`config.mk`:
```
export PLATFORM = asap7
export DESIGN_NAME = frame_decode
export DESIGN_NICKNAME = d
export VERILOG_FILES = /design/src/rtl/frame_decode_pkg.sv /design/src/rtl/frame_decode_crc.sv /design/src/rtl/frame_decode.sv
export SDC_FILE = /design/constraint.sdc
export NUM_CORES = 1
export LEC_CHECK = 0
export BUFFER_PORTS_ARGS = -buffer_cell BUFx2_ASAP7_75t_R
export CAP_MARGIN = 20
export CORE_MARGIN = 1
export CORE_UTILIZATION = 44
export CORNER = TC
export DETAILED_ROUTE_END_ITERATION = 12
export PLACE_DENSITY = 0.68
export SYNTH_ARGS = -nofsm -noshare
export SYNTH_HDL_FRONTEND = slang
export SYNTH_SLANG_ARGS = --single-unit
```
`constraint.sdc`:
```
# times in ps, capacitances in fF
create_clock -name clk -period 560 [get_ports clk]
set_input_delay 56 -clock clk [delete_from_list [all_inputs] [get_ports clk]]
set_output_delay 56 -clock clk [all_outputs]
set_load 2 [all_outputs]
```
`src/rtl/frame_decode_pkg.sv`:
```
// ----------------------------------------------------------------------------
// frame_decode_pkg
// Shared ISO/IEC 14443-3 type A definitions used by the frame decoder and the
// CRC_A engine: frame decoder state encoding and CRC_A constants.
// ----------------------------------------------------------------------------
package frame_decode_pkg;

  typedef enum logic [1:0] {
    IDLE,
    DATA,
    PARITY,
    ERROR
  } FrameDecodeState;

  localparam logic [15:0] CRC_A_INIT           = 16'h6363;
  localparam logic [15:0] CRC_A_POLY_REFLECTED = 16'h8408;
  localparam logic [15:0] CRC_A_RESIDUE        = 16'h0000;

endpackage

```
`src/rtl/frame_decode_crc.sv`:
```
// ----------------------------------------------------------------------------
// crc_a_bitwise
// Bit-serial CRC_A (x^16+x^12+x^5+1, reflected, init 0x6363, LSB first).
// Ports:
//   clk, rst_n  clock, asynchronous active-low reset (crc returns to init)
//   init        load CRC_A_INIT (has priority over en)
//   en          fold bit_in into the register this cycle
//   bit_in      serial data bit
//   crc         current CRC register contents
// ----------------------------------------------------------------------------
module crc_a_bitwise
  import frame_decode_pkg::*;
(
  input  logic        clk,
  input  logic        rst_n,
  input  logic        init,
  input  logic        en,
  input  logic        bit_in,
  output logic [15:0] crc
);

  logic [15:0] crc_q;
  logic [15:0] crc_d;

  // Reflected shift: feedback is register LSB xor incoming bit.
  always_comb begin
    crc_d = {1'b0, crc_q[15:1]};
    if (crc_q[0] ^ bit_in) begin
      crc_d = crc_d ^ CRC_A_POLY_REFLECTED;
    end
  end

  always_ff @(posedge clk or negedge rst_n) begin
    if (!rst_n) begin
      crc_q <= CRC_A_INIT;
    end else if (init) begin
      crc_q <= CRC_A_INIT;
    end else if (en) begin
      crc_q <= crc_d;
    end
  end

  assign crc = crc_q;

endmodule

```
`src/rtl/frame_decode.sv`:
```
// ----------------------------------------------------------------------------
// frame_decode
// Assembles the ISO/IEC 14443-3 PCD->PICC bit stream (one bit per strobe,
// LSB first, odd parity after every 8 data bits) into bytes.
// Optional feature macro: FRAME_DECODE_CRC_EN (adds CRC_A check, out_crc_ok).
// Ports:
//   clk, rst_n        carrier clock, asynchronous active-low reset
//   in_soc/in_eoc     start / end of frame strobes
//   in_error          upstream timing error strobe
//   in_data(_valid)   received bit and its strobe
//   out_soc/out_eoc   frame start / end, 1 tick after the input strobe
//   out_error         parity, framing or forwarded error (max one per frame)
//   out_data          assembled byte, bit0 first received
//   out_data_bits     valid bits in out_data, 0 means 8
//   out_data_valid    out_data/out_data_bits strobe
//   out_crc_ok        (FRAME_DECODE_CRC_EN) residue ok and whole bytes, at eoc
// All outputs are registered; latency is exactly one clock.
// ----------------------------------------------------------------------------
module frame_decode
  import frame_decode_pkg::*;
(
  input  logic       clk,
  input  logic       rst_n,
  input  logic       in_soc,
  input  logic       in_eoc,
  input  logic       in_error,
  input  logic       in_data,
  input  logic       in_data_valid,
  output logic       out_soc,
  output logic       out_eoc,
  output logic       out_error,
  output logic [7:0] out_data,
  output logic [2:0] out_data_bits,
  output logic       out_data_valid
`ifdef FRAME_DECODE_CRC_EN
  ,
  output logic       out_crc_ok
`endif
);

  FrameDecodeState state_q;
  logic [7:0]      shift_q;
  logic [2:0]      cnt_q;
  logic            soc_q;
  logic            eoc_q;
  logic            err_q;
  logic            dv_q;
  logic [7:0]      data_q;
  logic [2:0]      bits_q;

`ifdef FRAME_DECODE_CRC_EN
  logic [15:0] crc_w;
  logic        crc_ok_q;

  crc_a_bitwise u_crc (
    .clk    (clk),
    .rst_n  (rst_n),
    .init   (in_soc),
    .en     ((state_q == DATA) && in_data_valid && !in_soc),
    .bit_in (in_data),
    .crc    (crc_w)
  );

  assign out_crc_ok = crc_ok_q;
`endif

  always_ff @(posedge clk or negedge rst_n) begin
    if (!rst_n) begin
      state_q <= IDLE;
      shift_q <= '0;
      cnt_q   <= '0;
      soc_q   <= 1'b0;
      eoc_q   <= 1'b0;
      err_q   <= 1'b0;
      dv_q    <= 1'b0;
      data_q  <= '0;
      bits_q  <= '0;
`ifdef FRAME_DECODE_CRC_EN
      crc_ok_q <= 1'b0;
`endif
    end else begin
      soc_q <= 1'b0;
      eoc_q <= 1'b0;
      err_q <= 1'b0;
      dv_q  <= 1'b0;
`ifdef FRAME_DECODE_CRC_EN
      crc_ok_q <= 1'b0;
`endif
      // A start of frame restarts assembly from any state; an open frame is
      // abandoned without an end strobe.
      if (in_soc) begin
        soc_q   <= 1'b1;
        shift_q <= '0;
        cnt_q   <= '0;
        state_q <= DATA;
      end else begin
        case (state_q)
          IDLE: ;
          DATA: begin
            if (in_error) begin
              err_q   <= 1'b1;
              state_q <= ERROR;
            end else if (in_eoc) begin
              eoc_q <= 1'b1;
              if (cnt_q != 3'd0) begin
                // Short / partial final byte; upper bits are already zero.
                dv_q   <= 1'b1;
                data_q <= shift_q;
                bits_q <= cnt_q;
              end
`ifdef FRAME_DECODE_CRC_EN
              crc_ok_q <= (cnt_q == 3'd0) && (crc_w == CRC_A_RESIDUE);
`endif
              state_q <= IDLE;
            end else if (in_data_valid) begin
              shift_q[cnt_q] <= in_data;
              cnt_q          <= cnt_q + 3'd1;  // wraps to 0 after bit 7
              if (cnt_q == 3'd7) begin
                state_q <= PARITY;
              end
            end
          end
          PARITY: begin
            if (in_error) begin
              err_q   <= 1'b1;
              state_q <= ERROR;
            end else if (in_eoc) begin
              err_q   <= 1'b1;
              eoc_q   <= 1'b1;
              state_q <= IDLE;
            end else if (in_data_valid) begin
              if (^{shift_q, in_data}) begin
                dv_q    <= 1'b1;
                data_q  <= shift_q;
                bits_q  <= 3'd0;
                shift_q <= '0;
                cnt_q   <= '0;
                state_q <= DATA;
              end else begin
                err_q   <= 1'b1;
                state_q <= ERROR;
              end
            end
          end
          ERROR: begin
            if (in_eoc) begin
              eoc_q   <= 1'b1;
              state_q <= IDLE;
            end
          end
        endcase
      end
    end
  end

  assign out_soc        = soc_q;
  assign out_eoc        = eoc_q;
  assign out_error      = err_q;
  assign out_data_valid = dv_q;
  assign out_data       = data_q;
  assign out_data_bits  = bits_q;

endmodule

```
Word-level counts from Yosys, hierarchy flattened
Index checks and enable logic that the tools add are counted.
{ "word_totals": {"output_inout_bits": 15, "elab_cells": 110, "reg_bits": 28} }
{ "op_classes": {"mux": 65, "magnitude_cmp": 2, "n_eq_ne": 22, "n_bitwise": 1, "reduce_logical": 10, "n_addsub": 1} }
{ "ops": {"columns": ["cell", "count"], "rows": [
  ["$mux W8", 15],
  ["$mux W3", 11],
  ["$pmux W8 S2", 2],
  ["$ne A3 B3 Y1 const B", 8],
  ["$mux W2", 10],
  ["$mux W1", 19],
  ["$ne A5 B5 Y1 const B", 3],
  ["$ne A2 B2 Y1 const B", 7],
  ["$pmux W3 S2", 2],
  ["$reduce_and A9 Y1", 1],
  ["$reduce_xor A9 Y1", 1],
  ["$bwmux W8", 1],
  ["$reduce_and A8 Y1", 1],
  ["$pmux W1 S2", 3],
  ["$pmux W2 S3", 1],
  ["$reduce_bool A3 Y1", 2],
  ["$reduce_and A5 Y1", 1],
  ["$eq A2 B2 Y1 const B", 2],
  ["$lt A3 B4 Y1 const B", 1],
  ["$reduce_bool A4 Y1", 1],
  ["$add A3 B1 Y3 const B", 1],
  ["$demux W1 S3", 1],
  ["$eq A3 B3 Y1 const B", 1],
  ["$ge A3 B1 Y1 const B", 1],
  ["other kinds (5)", 5]
]} }

Logic depth before layout (Yosys ltp)
Gate-level depths: netlist (run 1).
{ "depth": {"ltp_word": 10, "ltp_mapped": 9, "ltp_nobuf": 7} }

Worst setup path after synthesis (run 1)
Ideal clock, no wire load.
{ "synth_path": {"path_kind": "register -> register", "start": "register state_q[1]", "end": "register bits_q[0] (netlist: out_data_bits[0])", "stages_incl_launch_ff": 9, "path_buffers": 2, "setup_time_ps": 26.9, "setup_slack_ps": 273.5, "period_less_slack_ps": 286.5, "t_arrival_ps": 259.5, "path_cell_list": "DFFASRHQNx1 -> BUFx3 -> INVx2 -> AND4x1 -> AOI21x1 -> OR4x1 -> BUFx2 -> OR3x1 -> OAI21x1"} }
{ "synth_between": {"elab_chain_len": 3, "elab_cells_between_ends": 12, "classes_between": "eq/ne: 9; mux: 1; reduce/logical: 2"} }
{ "synth_lines": {"columns": ["item", "line", "source"], "rows": [
  ["from (decl)", "frame_decode.sv:41", "FrameDecodeState state_q;"],
  ["from (signal assigned)", "frame_decode.sv:69", "state_q <= IDLE;"],
  ["from (signal assigned)", "frame_decode.sv:95", "state_q <= DATA;"],
  ["from (signal assigned)", "frame_decode.sv:102", "state_q <= ERROR;"],
  ["$eq A2 B2 Y1 / $eq A2 B1 Y1 (equally long branches)", "frame_decode.sv:97", "case (state_q)"],
  ["$ne A2 B2 Y1 (no line) / $reduce_bool A2 Y1 (equally long branches)", null, null],
  ["$reduce_and A9 Y1 (no line)", null, null],
  ["to (signal assigned)", "frame_decode.sv:109", "bits_q <= cnt_q;"],
  ["to (decl)", "frame_decode.sv:49", "logic [2:0] bits_q;"]
]} }
Several ways; a longest one is shown, not always the timed one.
A chain may end at the register's enable or synchronous reset.

Final worst setup path (run 1)
{ "layout_path": {"start": "register state_q[0]", "end": "register data_q[5] (netlist: out_data[5])"} }
{ "layout_between": {"elab_chain_len": 3, "elab_cells_between_ends": 12, "classes_between": "eq/ne: 9; mux: 1; reduce/logical: 2"} }
{ "layout_lines": {"columns": ["item", "line", "source"], "rows": [
  ["$eq A2 B2 Y1 / $eq A2 B1 Y1 (equally long branches)", "frame_decode.sv:97", null],
  ["$ne A2 B2 Y1 (no line) / $reduce_bool A2 Y1 (equally long branches)", null, null],
  ["$reduce_and A9 Y1 (no line)", null, null],
  ["to (signal assigned)", "frame_decode.sv:108", "data_q <= shift_q;"],
  ["to (signal assigned)", "frame_decode.sv:134", "data_q <= shift_q;"],
  ["to (decl)", "frame_decode.sv:48", "logic [7:0] data_q;"]
]} }
Several ways; a longest one is shown, not always the timed one.

==> impl_metrics.toml, run 1 <==
[status]
status = "finished, final reports clean"

[worst_setup_path]
r2r_start = "state_q[0]"
reg2reg_depth = 6
crit_type = "flip-flop to flip-flop"
cp-startpoint = "state_q[0]"
crit_arrival_ps = 396
required_ps = 592
crit_path_end_kind = "flip-flop"
path_max_fanout = 12
worstSetupStartpointType = "flip-flop"

[grt]
grt_max_degree = 29
grt_pass1_wl_um = 713
grt_usage = 0.0606
grt_util_m4 = 0.0165
grt_busiest_layer = "M2"
grt_pass1_vias = 1546
use_m2 = 0.147
gr-usage-m3 = 0.112
grt-ovfl-total = 0

[placement]
place_hpwl_um = 323
globalplace.congestion = 0.487
port_buffers = 21
place_inst = 270
dp_slack_ps = 204

[clock_network]
numCtsBuffers = 3
cts.sinks = 28
cts-htree-levels = 1
cts_buffer_depth = 2
cts_hold_buf = 0
cts_root_buffer = "BUFx2"
clk_latency_ps = 52
postCtsSetupRepairBufs = 0
cts_tree = "done"
cts_resized = 0
clkSlewWorstSetupHoldPaths_ps = 46

[logic_synthesis]
synthAdderAreaFrac = 0.00522
synth_comb_area_leader = "compound AO/OA/AOI/OAI gates"
ys_seq_area_frac = 0.422
synth-xor-area-share = 0.0533
ys_seq_elements = 28
synthFlopType = "DFFASRHQNx1"
ys_types = 30
async_reset_ff_frac = 1.00
synth_simple_gate_area_share = 0.134
synthCells = 182
ys_warn_count = 1
syn_avg_cell_area_um2 = 0.138
syn_area_um2 = 25.2
synth_compound_area_frac = 0.272

[power_and_ir_drop]
clockPowerShare = 0.198
vdd_drop_max_uv = 1010
p_seq_frac = 0.481
p_leak_nw = 17.7
swShare = 0.360
switching_power_mw = 0.0521
power.density_nw_per_um2 = 5050
combinationalPowerShare = 0.321
p_int_mw = 0.0928

[flow_run]
drv_cap = 0

[hold_path]
min-delay-start = "in_soc"
hold_path_class = "primary input to flip-flop"
hold_depth = 1

[floorplan]
num_io_pins = 22
die_w_um = 9.56
die_height_um = 9.56
row_count = 27
dieArea_um2 = 91.4
initial_core_util = 0.460
core_area_um2 = 54.7

[timing]
setup_tns_ps = 0
setup_viol = 0
final.setup_skew_ps = 5.05
worst_slack_ps = 196
fin_crit_sh = 0.650
rsz0062_at_grt = "false"
fmax_mhz = 2750
slew_violations = 0
slew-limit-headroom = 0.614
worstMarginPinSlew_ps = 123
fin_crit_ps = 364
hold_violations = 0

[detailed_routing]
dr_wl_m3_um = 205
avgViaCountPerCell = 6.38
drtPass1Iterations = 3
totalWireLength_um = 421
drt_iter0_markers = 98
drc_errors = 0
vias = 1749
wl_m2_um = 164
ant_nets = 0
m4_length_um = 36
wl_per_cell_um = 1.54

[cells_and_area]
drive_gt1_frac = 0.195
nets = 228
layoutNonFillerInstCount = 274
antenna_cells = 0
area_growth_pct = 14.1
[worst paths after layout]
check                      slack [ps]          endpoint
setup / recovery                  196       out_data[5]
hold / removal                      3           out_soc
setup reg to reg                  196       out_data[5]
hold reg to reg                    54  out_data_bits[0]
max in group asynchronous         514         out_error
min in group asynchronous          15        shift_q[3]
[power by group through the flow]
| stage | clock (mW) | combinational (mW) | sequential [mW] |
|---|---|---|---|
| after floorplan | 0 | 0.0340 | 0.0691 |
| after global placement | 0 | 0.0467 | 0.0715 |
| after detailed placement | 0 | 0.0470 | 0.0718 |
| after CTS | 0.0292 | 0.0470 | 0.0700 |
| after global routing | 0.0307 | 0.0494 | 0.0708 |
| final | 0.0288 | 0.0465 | 0.0697 |
[metal layers]
metal | up-vias | part of all wire
M1 | 669 | -
M2 | 974 | 0.39
M3 | 92 | 0.49
M4 | 14 | 0.086
M5 | 0 | 0.033
M6 | 0 | 0
M7 | - | 0
[cells by family (layout without fill, tap and decap cells)]
logic type,count (synthesis),after routing
flops,28,28
compound gates,56,56
buf+inv,51,62
xor+xnor,8,8
simple gates,37,37
fa+ha+maj,1,1
other cells,1,28
[worst max-delay path, cell delays in order, from the launching register on]
cell,delay (ps)
DFFASRHQNx1,98
INVx1,34
AND2x2,32
AOI21x1,11
OR4x1,73
AO21x1,70
AOI21x1,23
[synth_stat cells, types with 2 or more instances]
master | number | area share
OR3x1 | 8 | 0.028
XNOR2x2 | 3 | 0.019
DFFASRHQNx1 | 28 | 0.42
AO21x1 | 8 | 0.028
AND2x2 | 7 | 0.024
INVx1 | 35 | 0.061
NOR2x1 | 3 | 0.010
AO32x1 | 17 | 0.079
AND3x1 | 7 | 0.024
OR4x1 | 2 | 0.0081
AOI21x1 | 10 | 0.046
BUFx3 | 4 | 0.014
AOI211x1 | 8 | 0.056
AO22x1 | 2 | 0.010
OAI21x1 | 4 | 0.019
BUFx2 | 9 | 0.026
OA21x2 | 3 | 0.012
NAND2x1 | 6 | 0.021
AND4x1 | 3 | 0.012
XNOR2x1 | 4 | 0.028
AO221x1 | 2 | 0.012
[flip-flops by register name (all words and copies together) (netlist names)]
signal and cells:
cnt_q 3, out_data_bits 3, shift_q 8, out_soc 1, out_error 1, out_eoc 1, out_data_valid 1, out_data 8
state_q 2
[layout by cell type (no fill, tap or decap)]
cell,instances
AOI211x1,8
INVx2,1
OR4x1,2
BUFx8,1
AO22x1,2
AOI21x1,10
NAND2x1,6
AND4x1,3
XNOR2x2,3
INVx1,35
AO221x1,2
XOR2x2,1
OAI22x1,1
TIEHIx1,28
AO21x1,8
OR3x1,8
AND2x2,7
BUFx2,24
OA211x2,1
NOR3x1,1
AND3x1,7
MAJx2,1
OA21x2,3
INVx4,1
DFFASRHQNx1,28
AO32x1,17
XNOR2x1,4
OAI21x1,4
NOR2x1,3
[stage by stage]
step / area (um^2) / power, mW / utilization / hold WS, ps
after floorplan: 26.3 / 0.103 / - / 34.8
after global placement: 28.3 / 0.118 / 0.517 / 57.0
after detailed placement: 28.3 / 0.119 / 0.517 / 57.4
after CTS: 28.7 / 0.146 / 0.525 / 2.55
after global routing: 28.7 / 0.151 / 0.525 / 1.28
final: 28.7 / 0.145 / 0.525 / 3.46
[cell type report]
type,count,area [um^2]
tie,28,1.22
tap,54,1.57
inverter,37,1.68
sequential,28,10.6
clock buffer,4,0.394
multi-input combinational,102,11.7
timing repair buffer,21,1.53
fill,298,26.0
(Power assumes the default switching activity.)
==> run 2: changes to the inputs <==
PLACE_DENSITY = 0.7   (was 0.68)
clock period = 308 ps   (was 560 ps; I/O delays follow)
==> impl_metrics.toml, run 2 (synthesized netlist as in run 1, its figures left out) <==
[timing]
worstMarginPinSlew_ps = 124
slew-limit-headroom = 0.611
slew_violations = 0
hold_slack_ps = 3.03
fin_crit_ps = 296
fmax_mhz = 3380
setup_tns_ps = 0
final.setup_skew_ps = 5.85
hold_violations = 0
setup_viol = 0
rsz0062_at_grt = "false"
fin_crit_sh = 0.960

[worst_setup_path]
crit_type = "flip-flop to flip-flop"
required_ps = 359
crit_top_cell = "XNOR2x1"
path_max_fanout = 11
crit_path_max_incr_delay_ps = 76
crit_path_end_kind = "flip-flop"
crit_arrival_ps = 347
worstSetupStartpointType = "flip-flop"
crit_chain = "XNOR2x1, XNOR2x1, XNOR2x1, OR4x1, AO32x1, AO32x1"
cp_slowest_cell = "DFFASRHQNx1"

[detailed_routing]
ant_nets = 0
drtPass1Iterations = 2
vias = 1827
avgViaCountPerCell = 6.32
wl_per_cell_um = 1.52
totalWireLength_um = 440
drc_errors = 0
drt_iter0_markers = 85

[status]
status = "finished, final reports clean"

[floorplan]
initial_core_util = 0.460
num_io_pins = 22
core_area_um2 = 54.7
die_height_um = 9.56
dieArea_um2 = 91.4
row_count = 27
die_w_um = 9.56

[clock_network]
clk_latency_ps = 53
cts_root_buffer = "BUFx2"
cts-htree-levels = 1
clkSlewWorstSetupHoldPaths_ps = 49
postCtsSetupRepairBufs = 0
numCtsBuffers = 3
cts.sinks = 28
cts_hold_buf = 5
cts_resized = 0
cts_buffer_depth = 2
cts_tree = "done"

[cells_and_area]
area_growth_pct = 18.7
antenna_cells = 0
final_cell_mix = "35 x INVx1, 29 x BUFx2, 28 x DFFASRHQNx1, 28 x TIEHIx1, 17 x AO32x1"
nets = 243
drive_gt1_frac = 0.247
final_common_cell = "INVx1"

[power_and_ir_drop]
vdd_drop_max_uv = 2040
power.density_nw_per_um2 = 8700
p_leak_nw = 19.5

[hold_path]
hold_path_class = "primary input to async pin"

[placement]
globalplace.congestion = 0.508
place_hpwl_um = 339
port_buffers = 21

[grt]
grt_usage = 0.0633
grt_max_degree = 29
grt_pass1_vias = 1603
grt-ovfl-total = 0
grt_pass1_wl_um = 739

[flow_run]
drv_cap = 0
[run 2: changes by cell type in the layout (fill, tap and decap cells not counted), sizes merged]
| cell | delta |
|---|---|
| BUF | +14 |
| INV | +1 |
[run 2: critical path, delay by kind of cell, from the launching register on]
family | cells | cell delay (ps)
simple gates | 1 | 62
compound gates | 2 | 70
xor+xnor | 3 | 84
flops | 1 | 76
[run 2: final cells by class]
cell class	instances	area (um^2)
repair buffers	36	2.77
tie cells	28	1.22
inverters	37	1.68
flip-flops and latches	28	10.6
clock inverters	1	0.0729
clock buffers	3	0.219
well taps	54	1.57
fillers	332	24.9
multi-input cells	102	11.7
[run 2: power breakdown]
| group | switching, mW | internal, mW |
|---|---|---|
| sequential | 0.0154 | 0.109 |
| clock | 0.0328 | 0.0116 |
| combinational | 0.0487 | 0.0424 |
| total | 0.0968 | 0.163 |
[run 2: per-layer routing]
metal	GRT usage	routed length, um	part of all wire
M2	0.150	169	0.38
M3	0.121	211	0.48
M4	0.0170	44	0.10
M5	0.0211	14	0.032
M6	0	0	0
M7	0	0	0
[run 2: path summary, 6_finish.rpt]
path                                        from               end  slack [ps]  cells past startpoint
worst min-delay path                       rst_n        shift_q[4]           3                      2
worst max register to register        shift_q[6]          cnt_q[2]          12                      6
worst min register to register  out_data_bits[0]  out_data_bits[0]          53                      1
max in group asynchronous                  rst_n    out_data_valid         272                      2
min in group clk                          in_eoc           out_eoc          10                      3
worst max-delay path                  shift_q[6]          cnt_q[2]          12                      6
[run 2: per-stage QoR]
stage               area, um^2  utilization  setup WS [ps]  std cells  power [mW]
global route              29.8        0.545           5.14        289       0.270
floorplan                 26.3            -           21.5        209       0.187
CTS                       29.8        0.545           13.6        289       0.262
finish                    29.8        0.545           12.4        289       0.260
detailed placement        29.2        0.533           20.5        280       0.219
global placement          29.2        0.533           21.7        280       0.218
==> run 3: changes to the inputs <==
PLACE_DENSITY = 0.68   (was 0.7)
clock period = 311 ps   (was 308 ps; I/O delays follow)
==> impl_metrics.toml, run 3 (synthesized netlist as in run 1, its figures left out) <==
[status]
status = "finished, final reports clean"

[grt]
grt-ovfl-total = 0
use_m2 = 0.150
grt_pass1_vias = 1649
gr-usage-m3 = 0.121
grt_busiest_layer = "M2"
grt_util_m4 = 0.0170
grt_max_degree = 29
grt_pass1_wl_um = 740
grt_usage = 0.0631

[power_and_ir_drop]
switching_power_mw = 0.0965
power.density_nw_per_um2 = 8640
clockPowerShare = 0.171
p_leak_nw = 19.5
vdd_drop_max_uv = 1910
p_seq_frac = 0.480
combinationalPowerShare = 0.350
swShare = 0.374
power_mw = 0.258
p_int_mw = 0.161

[floorplan]
num_io_pins = 22
core_area_um2 = 54.7
initial_core_util = 0.460
dieArea_um2 = 91.4
row_count = 27
die_height_um = 9.56
die_w_um = 9.56

[timing]
setup_viol = 0
worstMarginPinSlew_ps = 120
setup_tns_ps = 0
final.setup_skew_ps = 7.03
rsz0062_at_grt = "false"
fin_crit_ps = 298
hold_slack_ps = 2.21
slew-limit-headroom = 0.624
hold_violations = 0
fin_crit_sh = 0.957
fmax_mhz = 3360
slew_violations = 0

[cells_and_area]
multi_input_area_um2 = 11.7
stdcell_area_um2 = 29.8
final_common_cell = "INVx1"
register_area_um2 = 10.6
area_growth_pct = 18.7
nets = 243
final_cell_mix = "35 x INVx1, 29 x BUFx2, 28 x DFFASRHQNx1, 28 x TIEHIx1, 17 x AO32x1"
drive_gt1_frac = 0.247
num-fill-cells = 322
antenna_cells = 0

[worst_setup_path]
r2r_start = "shift_q[5]"
path_max_fanout = 10
regToRegSetupSlack_ps = 13
crit_end = "state_q[1]"
crit_type = "flip-flop to flip-flop"
reg2reg_depth = 7
worstSetupStartpointType = "flip-flop"
crit_path_end_kind = "flip-flop"
required_ps = 347
r2r_end = "state_q[1]"
crit_arrival_ps = 334
cp-startpoint = "shift_q[5]"

[flow_run]
drv_cap = 0

[detailed_routing]
vias = 1796
drc_errors = 0
avgViaCountPerCell = 6.21
wl_per_cell_um = 1.49
drt_iter0_markers = 87
drtPass1Iterations = 3
totalWireLength_um = 431
ant_nets = 0

[clock_network]
cts_tree = "done"
clkSlewWorstSetupHoldPaths_ps = 50
cts_buffer_depth = 2
numCtsBuffers = 3
postCtsSetupRepairBufs = 0
cts_root_buffer = "BUFx2"
cts.sinks = 28
cts-htree-levels = 1
cts_resized = 0
clk_latency_ps = 54

[hold_path]
hold_path_class = "primary input to async pin"

[placement]
dpl-instance-area_um2 = 29.2
place_hpwl_um = 340
globalplace.congestion = 0.497
port_buffers = 21
run 3: cell counts in the layout (fill, tap and decap cells not counted):
No cell type changed its count.
run 3: how the worst min path moves through the flow:
stage / depth (start not counted) / endpoint
finish: 2 / shift_q[4]
global route: 2 / shift_q[6]
CTS: 2 / shift_q[4]
detailed placement: 1 / out_soc
global placement: 1 / out_soc
floorplan: 0 / cnt_q[0]
run 3: metal layers:
layer / wire (um) / vias to the layer above
M4: 44 / 14
M5: 11 / 0
M6: 0 / 0
M3: 210 / 110
M7: 0 / -
M1: - / 699
M2: 165 / 973
run 3: layout make-up:
type,count,area share
Multi-Input combinational cell,102,0.392
Sequential cell,28,0.356
Timing Repair Buffer,36,0.0928
Inverter,37,0.0562
Tap cell,54,0.0528
Tie cell,28,0.0410
Clock buffer,3,0.00733
Clock inverter,1,0.00244
run 3: repair_timing:
item / 4_1_cts / 5_1_grt
endpoints found under the hold margin: 32 / 0
hold buffers: 5 / 0
endpoints found under the setup margin: 0 / 0
run 3: worst max-delay path, cell delays in order, from the launching register on:
cell	delay (ps)
DFFASRHQNx1	76
XNOR2x1	30
XNOR2x1	26
XNOR2x1	29
XNOR2x2	34
BUFx3	28
AND3x1	27
OA211x2	28
run 3: power by group through the flow:
stage | clock, mW | combinational, mW | sequential (mW)
final | 0.0440 | 0.0902 | 0.124
after global routing | 0.0478 | 0.0952 | 0.125
after CTS | 0.0448 | 0.0911 | 0.124
after detailed placement | 0 | 0.0900 | 0.127
after global placement | 0 | 0.0896 | 0.127
after floorplan | 0 | 0.0611 | 0.124
run 3: stage by stage:
step	instances	utilization	setup WS (ps)
floorplan	209	-	24.5
global placement	280	0.533	23.8
detailed placement	280	0.533	22.3
CTS	289	0.545	15.6
global route	289	0.545	4.96
finish	289	0.545	13.2
